## config.mk

```make
export PLATFORM = asap7
export DESIGN_NAME = multicycle_control_fsm
export DESIGN_NICKNAME = d
export VERILOG_FILES = /design/src/rtl/multicycle_control_fsm.sv
export SDC_FILE = /design/constraint.sdc
export NUM_CORES = 1
export LEC_CHECK = 0
export BUFFER_PORTS_ARGS = -buffer_cell BUFx2_ASAP7_75t_R
export CORE_ASPECT_RATIO = 0.6
export CORE_UTILIZATION = 25
export CORNER = TC
export DETAILED_ROUTE_END_ITERATION = 8
export GPL_ROUTABILITY_DRIVEN = 1
export PLACE_DENSITY = 0.52
export SLEW_MARGIN = 25
export SYNTH_ARGS = -nofsm -noshare
export SYNTH_HDL_FRONTEND = slang
export SYNTH_SLANG_ARGS = --single-unit
```

## constraint.sdc

```tcl
# times in ps, capacitances in fF
create_clock -name clk -period 270 [get_ports clk]
set_input_delay 13.5 -clock clk [delete_from_list [all_inputs] [get_ports clk]]
set_output_delay 13.5 -clock clk [all_outputs]
set_load 1 [all_outputs]
```

## src/rtl/multicycle_control_fsm.sv

```systemverilog
// Sequencing controller for the multi-cycle 16-bit RISC datapath: static opcode decode plus FETCH/DECODE/EXEC/MEM/WB FSM.
// Strobes are Moore outputs of state and the IR opcode (except branch_taken->pc_wr in EXEC); MEM waits on mem_ready with an optional timeout to FAULT.
module multicycle_control_fsm #(
  parameter int OPCODE_W    = 4,
  parameter int MEM_TIMEOUT = 15,
  parameter int CNT_W       = 16
) (
  input  logic                clk,
  input  logic                reset,
  input  logic [OPCODE_W-1:0] opcode,
  input  logic                mode,
  input  logic                branch_taken,
  input  logic                mem_ready,
  output logic                pc_wr,
  output logic                ir_wr,
  output logic                reg_wr,
  output logic                mem_rd,
  output logic                mem_wr,
  output logic [1:0]          pc_src,
  output logic [1:0]          ra_src,
  output logic [1:0]          wb_sel,
  output logic                rb_src,
  output logic                reg_dst,
  output logic                ext_op,
  output logic                alu_src,
  output logic                sv_imm,
  output logic                ext_op_mem,
  output logic                mem_out,
  output logic [2:0]          state,
  output logic                fault,
  output logic [CNT_W-1:0]    retire_cnt
);

  typedef enum logic [2:0] {
    S_FETCH  = 3'd0,
    S_DECODE = 3'd1,
    S_EXEC   = 3'd2,
    S_MEM    = 3'd3,
    S_WB     = 3'd4,
    S_FAULT  = 3'd5
  } state_e;

  localparam int WAIT_W   = (MEM_TIMEOUT < 2) ? 1 : $clog2(MEM_TIMEOUT);
  localparam int TMO_LAST = (MEM_TIMEOUT == 0) ? 0 : MEM_TIMEOUT - 1;
  localparam logic [WAIT_W-1:0] TMO_LAST_V = WAIT_W'(TMO_LAST);

  state_e              state_q, state_d;
  logic [WAIT_W-1:0]   wait_cnt_q, wait_cnt_d;
  logic [CNT_W-1:0]    retire_cnt_q, retire_cnt_d;

  logic       legal;
  logic [3:0] op;
  logic       is_jmp, is_call, is_ret, is_branch, is_alu, is_load, is_store;

  // Anything outside the 16 defined opcodes traps, however wide the field is.
  assign legal     = (32'(opcode) < 32'd16);
  assign op        = opcode[3:0];
  assign is_jmp    = legal && (op == 4'd12);
  assign is_call   = legal && (op == 4'd13);
  assign is_ret    = legal && (op == 4'd14);
  assign is_branch = legal && (op[3:2] == 2'b10);
  assign is_alu    = legal && (op <= 4'd4);
  assign is_load   = legal && ((op == 4'd5) || (op == 4'd6));
  assign is_store  = legal && ((op == 4'd7) || (op == 4'd15));

  always_comb begin
    rb_src     = 1'b0;
    reg_dst    = 1'b0;
    ext_op     = 1'b0;
    alu_src    = 1'b0;
    sv_imm     = 1'b0;
    ext_op_mem = 1'b0;
    mem_out    = 1'b0;
    ra_src     = 2'd0;
    wb_sel     = 2'd0;
    if (legal) begin
      case (op)
        4'd3: begin
          ext_op  = 1'b1;
          alu_src = 1'b1;
        end
        4'd4: alu_src = 1'b1;
        4'd5, 4'd6: begin
          rb_src  = 1'b1;
          ext_op  = 1'b1;
          alu_src = 1'b1;
          wb_sel  = 2'd1;
          if (op == 4'd6) begin
            mem_out    = 1'b1;
            ext_op_mem = mode;
          end
        end
        4'd7: begin
          rb_src  = 1'b1;
          ext_op  = 1'b1;
          alu_src = 1'b1;
        end
        4'd8, 4'd9, 4'd10, 4'd11: begin
          rb_src = 1'b1;
          ra_src = mode ? 2'd2 : 2'd0;
        end
        4'd13: begin
          reg_dst = 1'b1;
          wb_sel  = 2'd2;
        end
        4'd14: ra_src = 2'd1;
        4'd15: begin
          ext_op = 1'b1;
          sv_imm = 1'b1;
        end
        default: ;
      endcase
    end
  end

  always_comb begin
    state_d      = state_q;
    wait_cnt_d   = '0;
    retire_cnt_d = retire_cnt_q;
    pc_wr        = 1'b0;
    ir_wr        = 1'b0;
    reg_wr       = 1'b0;
    mem_rd       = 1'b0;
    mem_wr       = 1'b0;
    pc_src       = 2'd0;
    case (state_q)
      S_FETCH: begin
        ir_wr   = 1'b1;
        pc_wr   = 1'b1;
        state_d = S_DECODE;
      end
      S_DECODE: begin
        if (!legal) begin
          state_d = S_FAULT;
        end else if (is_jmp) begin
          pc_wr   = 1'b1;
          pc_src  = 2'd1;
          state_d = S_FETCH;
        end else if (is_ret) begin
          pc_wr   = 1'b1;
          pc_src  = 2'd2;
          state_d = S_FETCH;
        end else if (is_call) begin
          state_d = S_WB;
        end else begin
          state_d = S_EXEC;
        end
      end
      S_EXEC: begin
        if (is_branch) begin
          pc_wr   = branch_taken;
          pc_src  = 2'd3;
          state_d = S_FETCH;
        end else if (is_alu) begin
          state_d = S_WB;
        end else if (is_load || is_store) begin
          state_d = S_MEM;
        end else begin
          state_d = S_FETCH;
        end
      end
      S_MEM: begin
        mem_rd = is_load;
        mem_wr = is_store;
        // Ready takes priority over an expiring timeout in the same cycle.
        if (mem_ready) begin
          state_d = is_load ? S_WB : S_FETCH;
        end else begin
          wait_cnt_d = wait_cnt_q + WAIT_W'(1);
          if ((MEM_TIMEOUT != 0) && (wait_cnt_q == TMO_LAST_V)) begin
            state_d = S_FAULT;
          end
        end
      end
      S_WB: begin
        reg_wr = 1'b1;
        if (is_call) begin
          pc_wr  = 1'b1;
          pc_src = 2'd1;
        end
        state_d = S_FETCH;
      end
      S_FAULT: state_d = S_FAULT;
      default: state_d = S_FETCH;
    endcase

    if ((state_d == S_FETCH) && (state_q != S_FETCH) && (state_q != S_FAULT)) begin
      retire_cnt_d = retire_cnt_q + CNT_W'(1);
    end

    // Reset aborts in the same cycle, so no strobe may escape it.
    if (reset) begin
      pc_wr  = 1'b0;
      ir_wr  = 1'b0;
      reg_wr = 1'b0;
      mem_rd = 1'b0;
      mem_wr = 1'b0;
    end
  end

  always_ff @(posedge clk) begin
    if (reset) begin
      state_q      <= S_FETCH;
      wait_cnt_q   <= '0;
      retire_cnt_q <= '0;
    end else begin
      state_q      <= state_d;
      wait_cnt_q   <= wait_cnt_d;
      retire_cnt_q <= retire_cnt_d;
    end
  end

  assign state      = state_q;
  assign fault      = (state_q == S_FAULT) && !reset;
  assign retire_cnt = retire_cnt_q;

endmodule

```

=== Yosys cells after proc, flatten, opt, wreduce, memory -nomap -nowiden ===
Index checks and enable logic that the tools add are counted.
W data, S select, Z words.

* Memory bits (writable): 0
* Output and inout bits: 38
* ROM bits: 0
* Register bits after elaboration: 23
* Bits in latches: 0
* Bits of input ports: 9
* Memories kept: 0

* Eq/ne operators: 21
* Shift-type cells: 0
* Div/mod/pow operators: 0
* Muxes and demuxes: 40
* $mul: 0
* Reductions and logical operators: 16
* Magnitude comparators: 1
* Add/sub/neg operators: 2
* Bitwise operators: 1

{| class="wikitable"
|+ Operators by type and width
! kind !! count
|-
| $eq A4 B4 Y1 const B || 9
|-
| $mux W3 || 8
|-
| $mux W1 || 22
|-
| $add A16 B1 Y16 const B || 1
|-
| $eq A4 B3 Y1 const B || 4
|-
| $pmux W3 S5 || 1
|-
| $mux W2 || 5
|-
| $reduce_or A5 Y1 || 2
|-
| $pmux W2 S2 || 2
|-
| $reduce_or A7 Y1 || 1
|-
| $eq A3 B2 Y1 const B || 2
|-
| $eq A3 B3 Y1 const B || 2
|-
| $logic_not A3 Y1 || 2
|-
| $pmux W2 S3 || 1
|-
| $add A4 B1 Y4 const B || 1
|-
| $eq A4 B2 Y1 const B || 1
|-
| $le A4 B3 Y1 const B || 1
|-
| $pmux W1 S4 || 1
|-
| $reduce_or A4 Y1 || 1
|-
| $eq A3 B1 Y1 const B || 1
|-
| $logic_and A1 B1 Y1 || 3
|-
| $logic_or A1 B1 Y1 || 3
|-
| $ne A3 B3 Y1 const B || 1
|-
| $reduce_bool A3 Y1 || 1
|-
| 5 further kinds || 5
|}

=== Depth between registers and ports, before layout ===
Gate-level depths: netlist (run 1).

* Depth in word-level cells: 10
* Mapped depth: 9
* Depth with buffers taken out: 6

=== Worst setup path after synthesis (run 1) ===
OpenSTA, ideal clock, no wires.

* Path kind: register to register
* Start point: register state_q[0], in the netlist state[0]
* End point: register retire_cnt_q[12], in the netlist retire_cnt[12]
* Data arrival time: 275.8 ps
* Clock period less this slack: 296.0 ps
* Path buffers: 3
* Stages on the path, launching flop included: 10
* Path slack: -26.0 ps
* Cell sequence: DFFHQNx1 > BUFx3 > OR2x2 > AO21x1 > AND2x2 > AND4x1 > BUFx3 > BUFx6f > AO21x1 > AND3x2

* Longest elaborated chain between the ends: 6

{| class="wikitable"
|+ Ends and longest elaborated chain
! item !! RTL line !! text
|-
| from (decl) || 47 || <nowiki>state_e state_q, state_d;</nowiki>
|-
| from (signal assigned) || 207 || <nowiki>state_q <= state_d;</nowiki>
|-
| $mux W3 || 170 || <nowiki>if ((MEM_TIMEOUT != 0) && (wait_cnt_q == TMO_LAST_V)) begin</nowiki>
|-
| $mux W3 || 166 || <nowiki>if (mem_ready) begin</nowiki>
|-
| $pmux W3 S5 || 126 || <nowiki>case (state_q)</nowiki>
|-
| $logic_not A3 Y1 || 187 || <nowiki>if ((state_d == S_FETCH) && (state_q != S_FETCH) && (state_q != S_FAULT)) begin</nowiki>
|-
| $logic_and A1 B1 Y1 || 187 ||
|-
| $logic_and A1 B1 Y1 * || 187 ||
|-
| to (signal assigned) || 209 || <nowiki>retire_cnt_q <= retire_cnt_d;</nowiki>
|-
| to (decl) || 49 || <nowiki>logic [CNT_W-1:0] retire_cnt_q, retire_cnt_d;</nowiki>
|}

Mark *: on every way between the ends. The rest lies on a longest branch, timed or not.
A chain may end at the register's enable or synchronous reset.

=== Final worst setup path (run 1) ===
* Start point: register state_q[2], in the netlist state[2]
* End point: register retire_cnt_q[4], in the netlist retire_cnt[4]

Same word-level chain as after synthesis.

==> results of run 1 <==
[kinds of logic (layout without fill, tap and decap cells)]
group / count (synthesis) / after routing / synth area share
xor gates and xnor gates: 4 / 4 / 0.0284
and+or+nand+nor: 76 / 76 / 0.307
buffers and inverters: 43 / 125 / 0.118
DFF: 23 / 23 / 0.291
AOI/OAI and AO/OA: 47 / 47 / 0.257
[where the power goes]
group	switching (mW)	total (mW)	internal, mW	leakage, nW
sequential	0.00224	0.108	0.106	5.05
clock	0.0319	0.0676	0.0357	0.665
combinational	0.0527	0.112	0.0596	26.9
[sequential cells by signal, indices dropped and copies added, names as in the netlist]
signal      cells
wait_cnt_q      4
state           3
retire_cnt     16
[through the flow]
| stage | std cells | hold slack [ps] |
|---|---|---|
| 2_1_floorplan | 193 | 34.8 |
| 3_3_place_gp | 311 | 44.9 |
| 3_5_place_dp | 311 | 43.6 |
| 4_1_cts | 326 | 6.81 |
| 5_1_grt | 329 | 8.73 |
| 6_report | 329 | 6.49 |
[timing repair]
item,CTS,global route
endpoints found under the setup margin,20,20
hold endpoints to repair,4,0
setup buffers,7,4
cloned,1,0
pin swaps,9,5
gates resized for setup,11,3
hold buffers,3,0
[layout make-up]
| class | instances | area, sq um | area share |
|---|---|---|---|
| inverters | 29 | 1.34 | 0.0424 |
| multi-input cells | 127 | 13.8 | 0.436 |
| repair buffers | 92 | 7.71 | 0.244 |
| well taps | 54 | 1.57 | 0.0497 |
| clock buffers | 4 | 0.510 | 0.0161 |
| flip-flops and latches | 23 | 6.71 | 0.212 |
[layer usage]
metal | vias to the layer above | track usage | wire, um
M1 | 827 | - | -
M6 | 0 | 0 | 0
M2 | 1058 | 0.139 | 284
M5 | 0 | 0.00915 | 19
M3 | 117 | 0.0727 | 206
M4 | 31 | 0.0257 | 55
M7 | - | 0 | 0
[worst max-delay path by stage]
stage	start	endpoint	slack, ps
floorplan	retire_cnt[3]	retire_cnt[14]	-17
global placement	state[0]	retire_cnt[14]	-16
detailed placement	state[0]	retire_cnt[14]	-14
CTS	state[2]	retire_cnt[8]	-10
global route	state[2]	retire_cnt[4]	-20
finish	state[2]	retire_cnt[4]	-13
[worst max-delay path: stages (launching register included)]
cell      delay [ps]
DFFHQNx1          62
BUFx3             24
NAND2x2           11
OR4x1             42
AO32x1            35
AND4x2            24
BUFx6f            22
AO21x1            21
OA211x2           35
[placed cells by master, fill, tap and decap left out, types with 2 or more instances in the layout]
master,Yosys,routed
BUFx2,5,45
BUFx3,5,41
INVx1,26,26
DFFHQNx1,23,23
AND3x1,15,15
AO21x1,12,12
AND2x2,11,11
NOR2x1,11,11
OA21x2,8,8
OR4x1,8,8
NAND2x1,8,7
OA211x2,6,6
OR3x1,6,6
OR2x2,5,5
AO31x2,5,5
BUFx6f,4,5
AOI21x1,4,4
AND4x1,4,3
OAI21x1,3,3
BUFx4,0,3
INVx2,2,2
AO32x1,2,2
OR5x1,2,2
AND3x2,3,2
XOR2x2,2,2
AOI211x1,2,2
==> results.md, run 1 <==
* Layout area overhead at 37.3%
* Period minus WS final at roughly 280 ps
* Floorplan core area at roughly 90 sq um
* Synth cell count leaders: INVx1 (26), DFFHQNx1 (23), AND3x1 (15)
* Total design power at 0.288 mW
* Routability Congestion at approximately 0.53
* Post-synthesis async set-or-reset flop share at 0
* Final Core Density at 0.351
* Synth Instances at ~190
* Setup ws final at -12.5 ps
* Clock Path Buffers at 2
* DRT antenna net count at 0
* Worst-path clk slew at ~26 ps
* Post-Syn Nets at roughly 200
* Diodes inserted at 0
* CTS tree: built
* R2R setup slack at -13 ps
* CP required at between 300 and 400 ps
* Total number of vias at 2033
* Clock Skews at between 3 and 4 ps
* Number of I/O pins at 47
* Root Driver: BUFx4
* Initial core utilization at 0.256
* CTS H-tree depth at 1
* CTS Sinks at 23
* Pleak at 32.6 nW
* Distinct cells, synth at 36
* Yosys top cell area share at 0.291
* Status: finished, violations left
* Hold Path Class: in2reg
* Crit Path Class: reg2reg
* Peak VDD IR at 2540 uV
* Synth Flop Type: DFFHQNx1
* Unrepaired setup endpoints after global routing: true
* Warnings from Yosys at 1
* Reg2Reg Depth at 8
* DR DRC count at 0
* Synth area leader: DFFHQNx1
* Vias/cell at 6.18
* Sequential-to-total area share from yosys stat at 0.291
* Pre-CTS setup slack at -14.4 ps
* Pin count of the biggest net entering global routing at 15
* First-pass GRT wire length at 874 um
* DIE AREA at approximately 140 sq um
* HPWL after DPL at 452 um
* Critical Path AT at between 300 and 400 ps
* Die X at 14.4 um
* PwrDens at ~9100 mW/mm^2
* Hold Path Origin: reset
* Total Wirelength at about 570 um
* Clock Latency Late Sink at 54 ps
* Max_slew headroom at 0.707
* Fraction of layout cells with a size suffix above 1 at 0.524
* Max-cap violations at 0
* R2r endpoint: retire_cnt[4]
* Final hold vios at 0
* Die H at between 9 and 10 um
* Final Max Slew Viols at 0
* #FFs+latches synth at 23
* Area after DPL at around 30 sq um
* Mean post-synth cell area at roughly 0.12 sq um
* Worst-margin pin slew at 93.9 ps
* Count leader, synth: INVx1
* First-pass DRT Iterations at 2
* Final #Nets at 285
* Starting DRT DRC Count at 59
* Final Cell Area at approximately 32 sq um
* Maximum operating frequency at between 3 and 4 GHz
* CTS buffer count at 3
* WHS Path Cells at 4
* Worst-path maximum fanout at 7
* Gr ovfl total at 0
* Mapped cell area at roughly 23 sq um
* Crit share post-route at 1.05
* Crit. End Element: flop
* Startpoint types: flop
* Total GRT Usage at 0.0503
* Fillers at 457
* Violated checks: negative setup slack
* Wire per inst at between 1.5 and 2 um
* Worst Hold End: retire_cnt[11]
* Reg2reg start: state[2]
* Top cells by area, synth: DFFHQNx1 (29%), AND3x1 (5.7%), AO31x2 (5.1%)
* Port Buffers at 46
* Fin Setup TNS at -142 ps
* Row cnt at 27
* Final setup vio count at 17
* Vias in the first global route at roughly 1.8k
Power figures use the tool's default switching activity.
==> run 2: changes to the inputs <==
CTS_BUF_LIST = BUFx8_ASAP7_75t_R   (was unset)
PLACE_DENSITY = 0.47   (was 0.52)
==> results.md, run 2 (synthesis results as in run 1) <==
* Total number of vias at roughly 2.1k
* Routability Congestion at roughly 0.56
* Crit Path Class: reg2reg
* Max reg flops at 16
* CTS buffer count at 3
* Vias in the first global route at between 1.5k and 2k
* Wire per inst at about 1.7 um
* Final Max Slew Viols at 0
* Port Buffers at 46
* R2r endpoint: retire_cnt[14]
* Critical Path AT at roughly 330 ps
* Final Core Density at 0.350
* Pleak at around 32 nW
* Max-cap violations at 0
* Fillers at ~480
* Die H at ~9.4 um
* Peak VDD IR at approximately 2700 uV
* Hold_ws at ~9.6 ps
* CP peak stage delay at 55 ps
* WHS Path Cells at 3
* Clock Path Buffers at 2
* Hold Path Class: in2reg
* Slowest CP cell: OR3x4
* Worst Hold End: state[0]
* Root Driver: BUFx8
* Reg2reg start: retire_cnt[0]
* Layout area overhead at 36.7%
* Maximum operating frequency at around 3.5 GHz
* Clock Skews at between 1.5 and 2 ps
* HPWL after DPL at about 440 um
* CTS H-tree depth at 1
* Worst-path maximum fanout at 6
* Max_slew headroom at 0.850
* Die X at 14.4 um
* Setup ws final at -14.2 ps
* Sw frac at 0.297
* First-pass GRT wire length at approximately 900 um
* Psw at around 0.088 mW
* CP required at ~310 ps
* Starting DRT DRC Count at 40
* Worst-path cell chain: OR5x1 > OR2x2 > OR3x4 > OR4x1 > OA211x2
* Reg2Reg Depth at 5
* Total design power at ~0.30 mW
* Initial core utilization at 0.256
* DR DRC count at 0
* Floorplan core area at 90.1 sq um
* Pre-CTS setup slack at -16.4 ps
* DIE AREA at 136 sq um
* Leading cell type in the layout, fill and taps excluded: BUFx2
* CP Buf/Inv Count at 0
* Unrepaired setup endpoints after global routing: true
* Internal at about 0.21 mW
* CTS Sinks at 23
* Vias/cell at between 6 and 7
* Final setup vio count at 18
* Fraction of layout cells with a size suffix above 1 at 0.513
* Reg power frac at 0.369
* Clock Latency Late Sink at between 40 and 50 ps
* Worst-path clk slew at between 15 and 20 ps
* Diodes inserted at 0
* Worst-margin pin slew at between 40 and 50 ps
* Final #Nets at approximately 280
* First-pass DRT Iterations at 2
* Gr ovfl total at 0
* Clock power share at 0.239
* Crit share post-route at 1.05
* R2R setup slack at -14 ps
* Number of I/O pins at 47
* PwrDens at ~9400 mW/mm^2
* CTS tree: built
* Period minus WS final at about 280 ps
* Pin count of the biggest net entering global routing at 15
* Status: finished, violations left
* Commonest non-fill, non-tap cells in the layout: BUFx2 (45), BUFx3 (39), INVx1 (27), DFFHQNx1 (23), AND3x1 (15)
* Crit path max-delay family: simple AND/OR/NAND/NOR gates
* Row cnt at 27
* Crit. End Element: flop
* Power share of the combinational group at 0.391
* DRT antenna net count at 0
* Startpoint types: flop
* Hold Path Origin: reset
* Violated checks: negative setup slack
* Final hold vios at 0
* Total Wirelength at around 570 um
* Total GRT Usage at 0.0519
==> run 2: changes by cell type in the layout (fill, tap and decap cells not counted), sizes merged <==
cell,delta
BUF,-3
INV,+1
==> run 2: how the worst max path moves through the flow <==
stage,end,cells after the start,slack [ps],startpoint
floorplan,retire_cnt[14],5,-17,retire_cnt[3]
global placement,retire_cnt[0],7,-13,state[2]
detailed placement,retire_cnt[0],7,-16,state[2]
CTS,retire_cnt[14],5,-13,retire_cnt[0]
global route,retire_cnt[15],8,-20,state[2]
finish,retire_cnt[14],5,-14,retire_cnt[0]
==> run 2: area by class of cell <==
| cell class | instances | area, sq um | share of cell area |
|---|---|---|---|
| timing repair buffer | 90 | 7.57 | 0.240 |
| sequential | 23 | 6.71 | 0.213 |
| tap | 54 | 1.57 | 0.0499 |
| multi-input combinational | 127 | 13.8 | 0.436 |
| clock inverter | 1 | 0.0437 | 0.00139 |
| clock buffer | 3 | 0.525 | 0.0166 |
| inverter | 29 | 1.36 | 0.0430 |
==> run 2: power groups by stage <==
| stage | clock network [mW] | logic, mW | registers (mW) |
|---|---|---|---|
| 6_report | 0.0710 | 0.116 | 0.109 |
| 5_1_grt | 0.0752 | 0.122 | 0.109 |
| 4_1_cts | 0.0725 | 0.112 | 0.109 |
| 3_5_place_dp | 0 | 0.0955 | 0.113 |
| 3_3_place_gp | 0 | 0.0963 | 0.113 |
| 2_1_floorplan | 0 | 0.0732 | 0.115 |
==> run 2: metal layers <==
metal | track usage | vias up | wire, um
M7 | 0 | - | 0
M6 | 0 | 0 | 0
M2 | 0.143 | 1117 | 285
M1 | - | 822 | -
M5 | 0.0110 | 0 | 24
M3 | 0.0743 | 117 | 202
M4 | 0.0271 | 33 | 54
==> run 2: worst min-delay path: stages <==
cell	delay (ps)
BUFx2	13
BUFx2	28
AOI21x1	13
==> run 2: per-stage QoR <==
step	instance area [sq um]	TNS, ps	instances
finish	31.5	-137	327
global route	31.5	-273	327
detailed placement	29.5	-186	311
CTS	31.3	-113	325
floorplan	23.3	-109	193
global placement	29.5	-145	311
==> run 2: repair_timing <==
item	in CTS	in global routing
pin swaps	17	8
setup endpoints to repair	18	18
hold buffers	1	0
hold endpoints to repair	3	0
gates cloned	1	0
resized for setup	13	2
setup buffers	8	2
==> run 3: changes to the inputs <==
SKIP_CTS_REPAIR_TIMING = 1   (was unset)
==> results.md, run 3 (synthesis results as in run 1) <==
* Number of I/O pins at 47
* Violated checks: negative setup slack
* Die X at 14.4 um
* Clock Latency Late Sink at between 40 and 50 ps
* Crit share post-route at 1.05
* Period minus WS final at around 280 ps
* Reg2Reg Depth at 5
* Peak VDD IR at roughly 2600 uV
* Total number of vias at around 2.0k
* Crit Path Class: reg2reg
* Diodes inserted at 0
* Hold Path Class: in2reg
* Reg2reg start: retire_cnt[0]
* DR DRC count at 0
* Initial core utilization at 0.256
* CP peak stage delay at approximately 56 ps
* Total Wirelength at roughly 560 um
* Fraction of layout cells with a size suffix above 1 at 0.515
* DRT antenna net count at 0
* Vias in the first global route at about 1.8k
* M2 Use GR at 0.134
* Fillers at approximately 480
* Setup ws final at -14.3 ps
* Worst-path maximum fanout at 6
* Final setup vio count at 17
* Critical Path AT at about 330 ps
* M4 GRT Util at 0.0283
* Max-cap violations at 0
* CP startpoint: retire_cnt[0]
* Wire per inst at approximately 1.7 um
* Gr ovfl total at 0
* Startpoint types: flop
* CTS H-tree depth at 1
* Clock Path Buffers at 2
* Starting DRT DRC Count at 56
* Status: finished, violations left
* PwrDens at 9300 mW/mm^2
* Row cnt at 27
* Final #Nets at ~280
* Worst-margin pin slew at around 48 ps
* M3 usage at 0.0706
* Max_slew headroom at 0.850
* Clock Skews at just under 2 ps
* DIE AREA at ~140 sq um
* Layout area overhead at 36.7%
* CTS buffer count at 3
* First-pass GRT wire length at roughly 860 um
* Floorplan core area at between 90 and 100 sq um
* Vias/cell at approximately 6.2
* Pleak at between 30 and 40 nW
* First-pass DRT Iterations at 2
* WHS Path Cells at 3
* Max reg flops at 16
* Worst-path clk slew at 17 ps
* Post-placement cell count at 311
* Slowest CP cell: OR3x4
* CP required at just over 300 ps
* Pin count of the biggest net entering global routing at 15
* Cell Count, Final, Fillers Out at roughly 330
* Die H at 9.44 um
* Total GRT Usage at 0.0496
* Hold_ws at just over 9 ps
* Maximum operating frequency at around 3.5 GHz
* Final Core Density at 0.350
* Commonest non-fill, non-tap cells in the layout: BUFx2 (45), BUFx3 (41), INVx1 (27), DFFHQNx1 (23), AND3x1 (15)
* Port Buffers at 46
* HPWL after DPL at about 440 um
* FF+latch area at about 6.7 sq um
* GRT Max-Usage Layer: M2
* Hold Path Origin: reset
* Routability Congestion at 0.560
* Final hold vios at 0
* Crit. End Element: flop
* Unrepaired setup endpoints after global routing: true
* Leading cell type in the layout, fill and taps excluded: BUFx2
* Root Driver: BUFx8
* CTS tree: built
* Final Max Slew Viols at 0
* Worst-path cell chain: OR5x1 > OR2x2 > OR3x4 > OR4x1 > OA211x2
* Footprint of the multi-input gates at 13.8 sq um
* CTS Sinks at 23
* Fin Setup TNS at -136 ps
run 3: layout make-up:
type,count,share of cell area
clock buffers,3,0.0166
clock inverters,1,0.00139
inverters,29,0.0430
multi-input cells,127,0.436
flip-flops and latches,23,0.213
well taps,54,0.0499
repair buffers,91,0.240
run 3: worst paths after layout:
kind,to,slack [ps]
hold reg to reg,retire_cnt[11],60
hold / removal,state[0],9
setup / recovery,retire_cnt[14],-14
setup reg to reg,retire_cnt[14],-14
run 3: per-layer routing:
layer  vias up  routed length (um)
M7           -                   0
M6           0                   0
M5           0                  24
M4          33                  55
M3         109                 199
M2        1062                 281
M1         825                   -
run 3: where the power goes:
part	leakage [nW]	internal, mW	switching, mW
logic	26.5	0.0601	0.0523
clock network	0.742	0.0387	0.0327
registers	5.05	0.107	0.00231
total	32.3	0.206	0.0873
run 3: critical path: cells and delay by family, from the launching register on:
kind	cells	cell delay, ps
compound gates	1	35
flops	1	54
simple gates	4	190
run 3: per-stage QoR:
stage	total power [mW]	area [sq um]	worst slack, ps
after CTS	0.278	30.0	-14.8
after detailed placement	0.209	29.5	-16.4
after floorplan	0.188	23.3	-16.6
after global routing	0.303	31.5	-21.3
after global placement	0.209	29.5	-13.2
final	0.293	31.5	-14.3
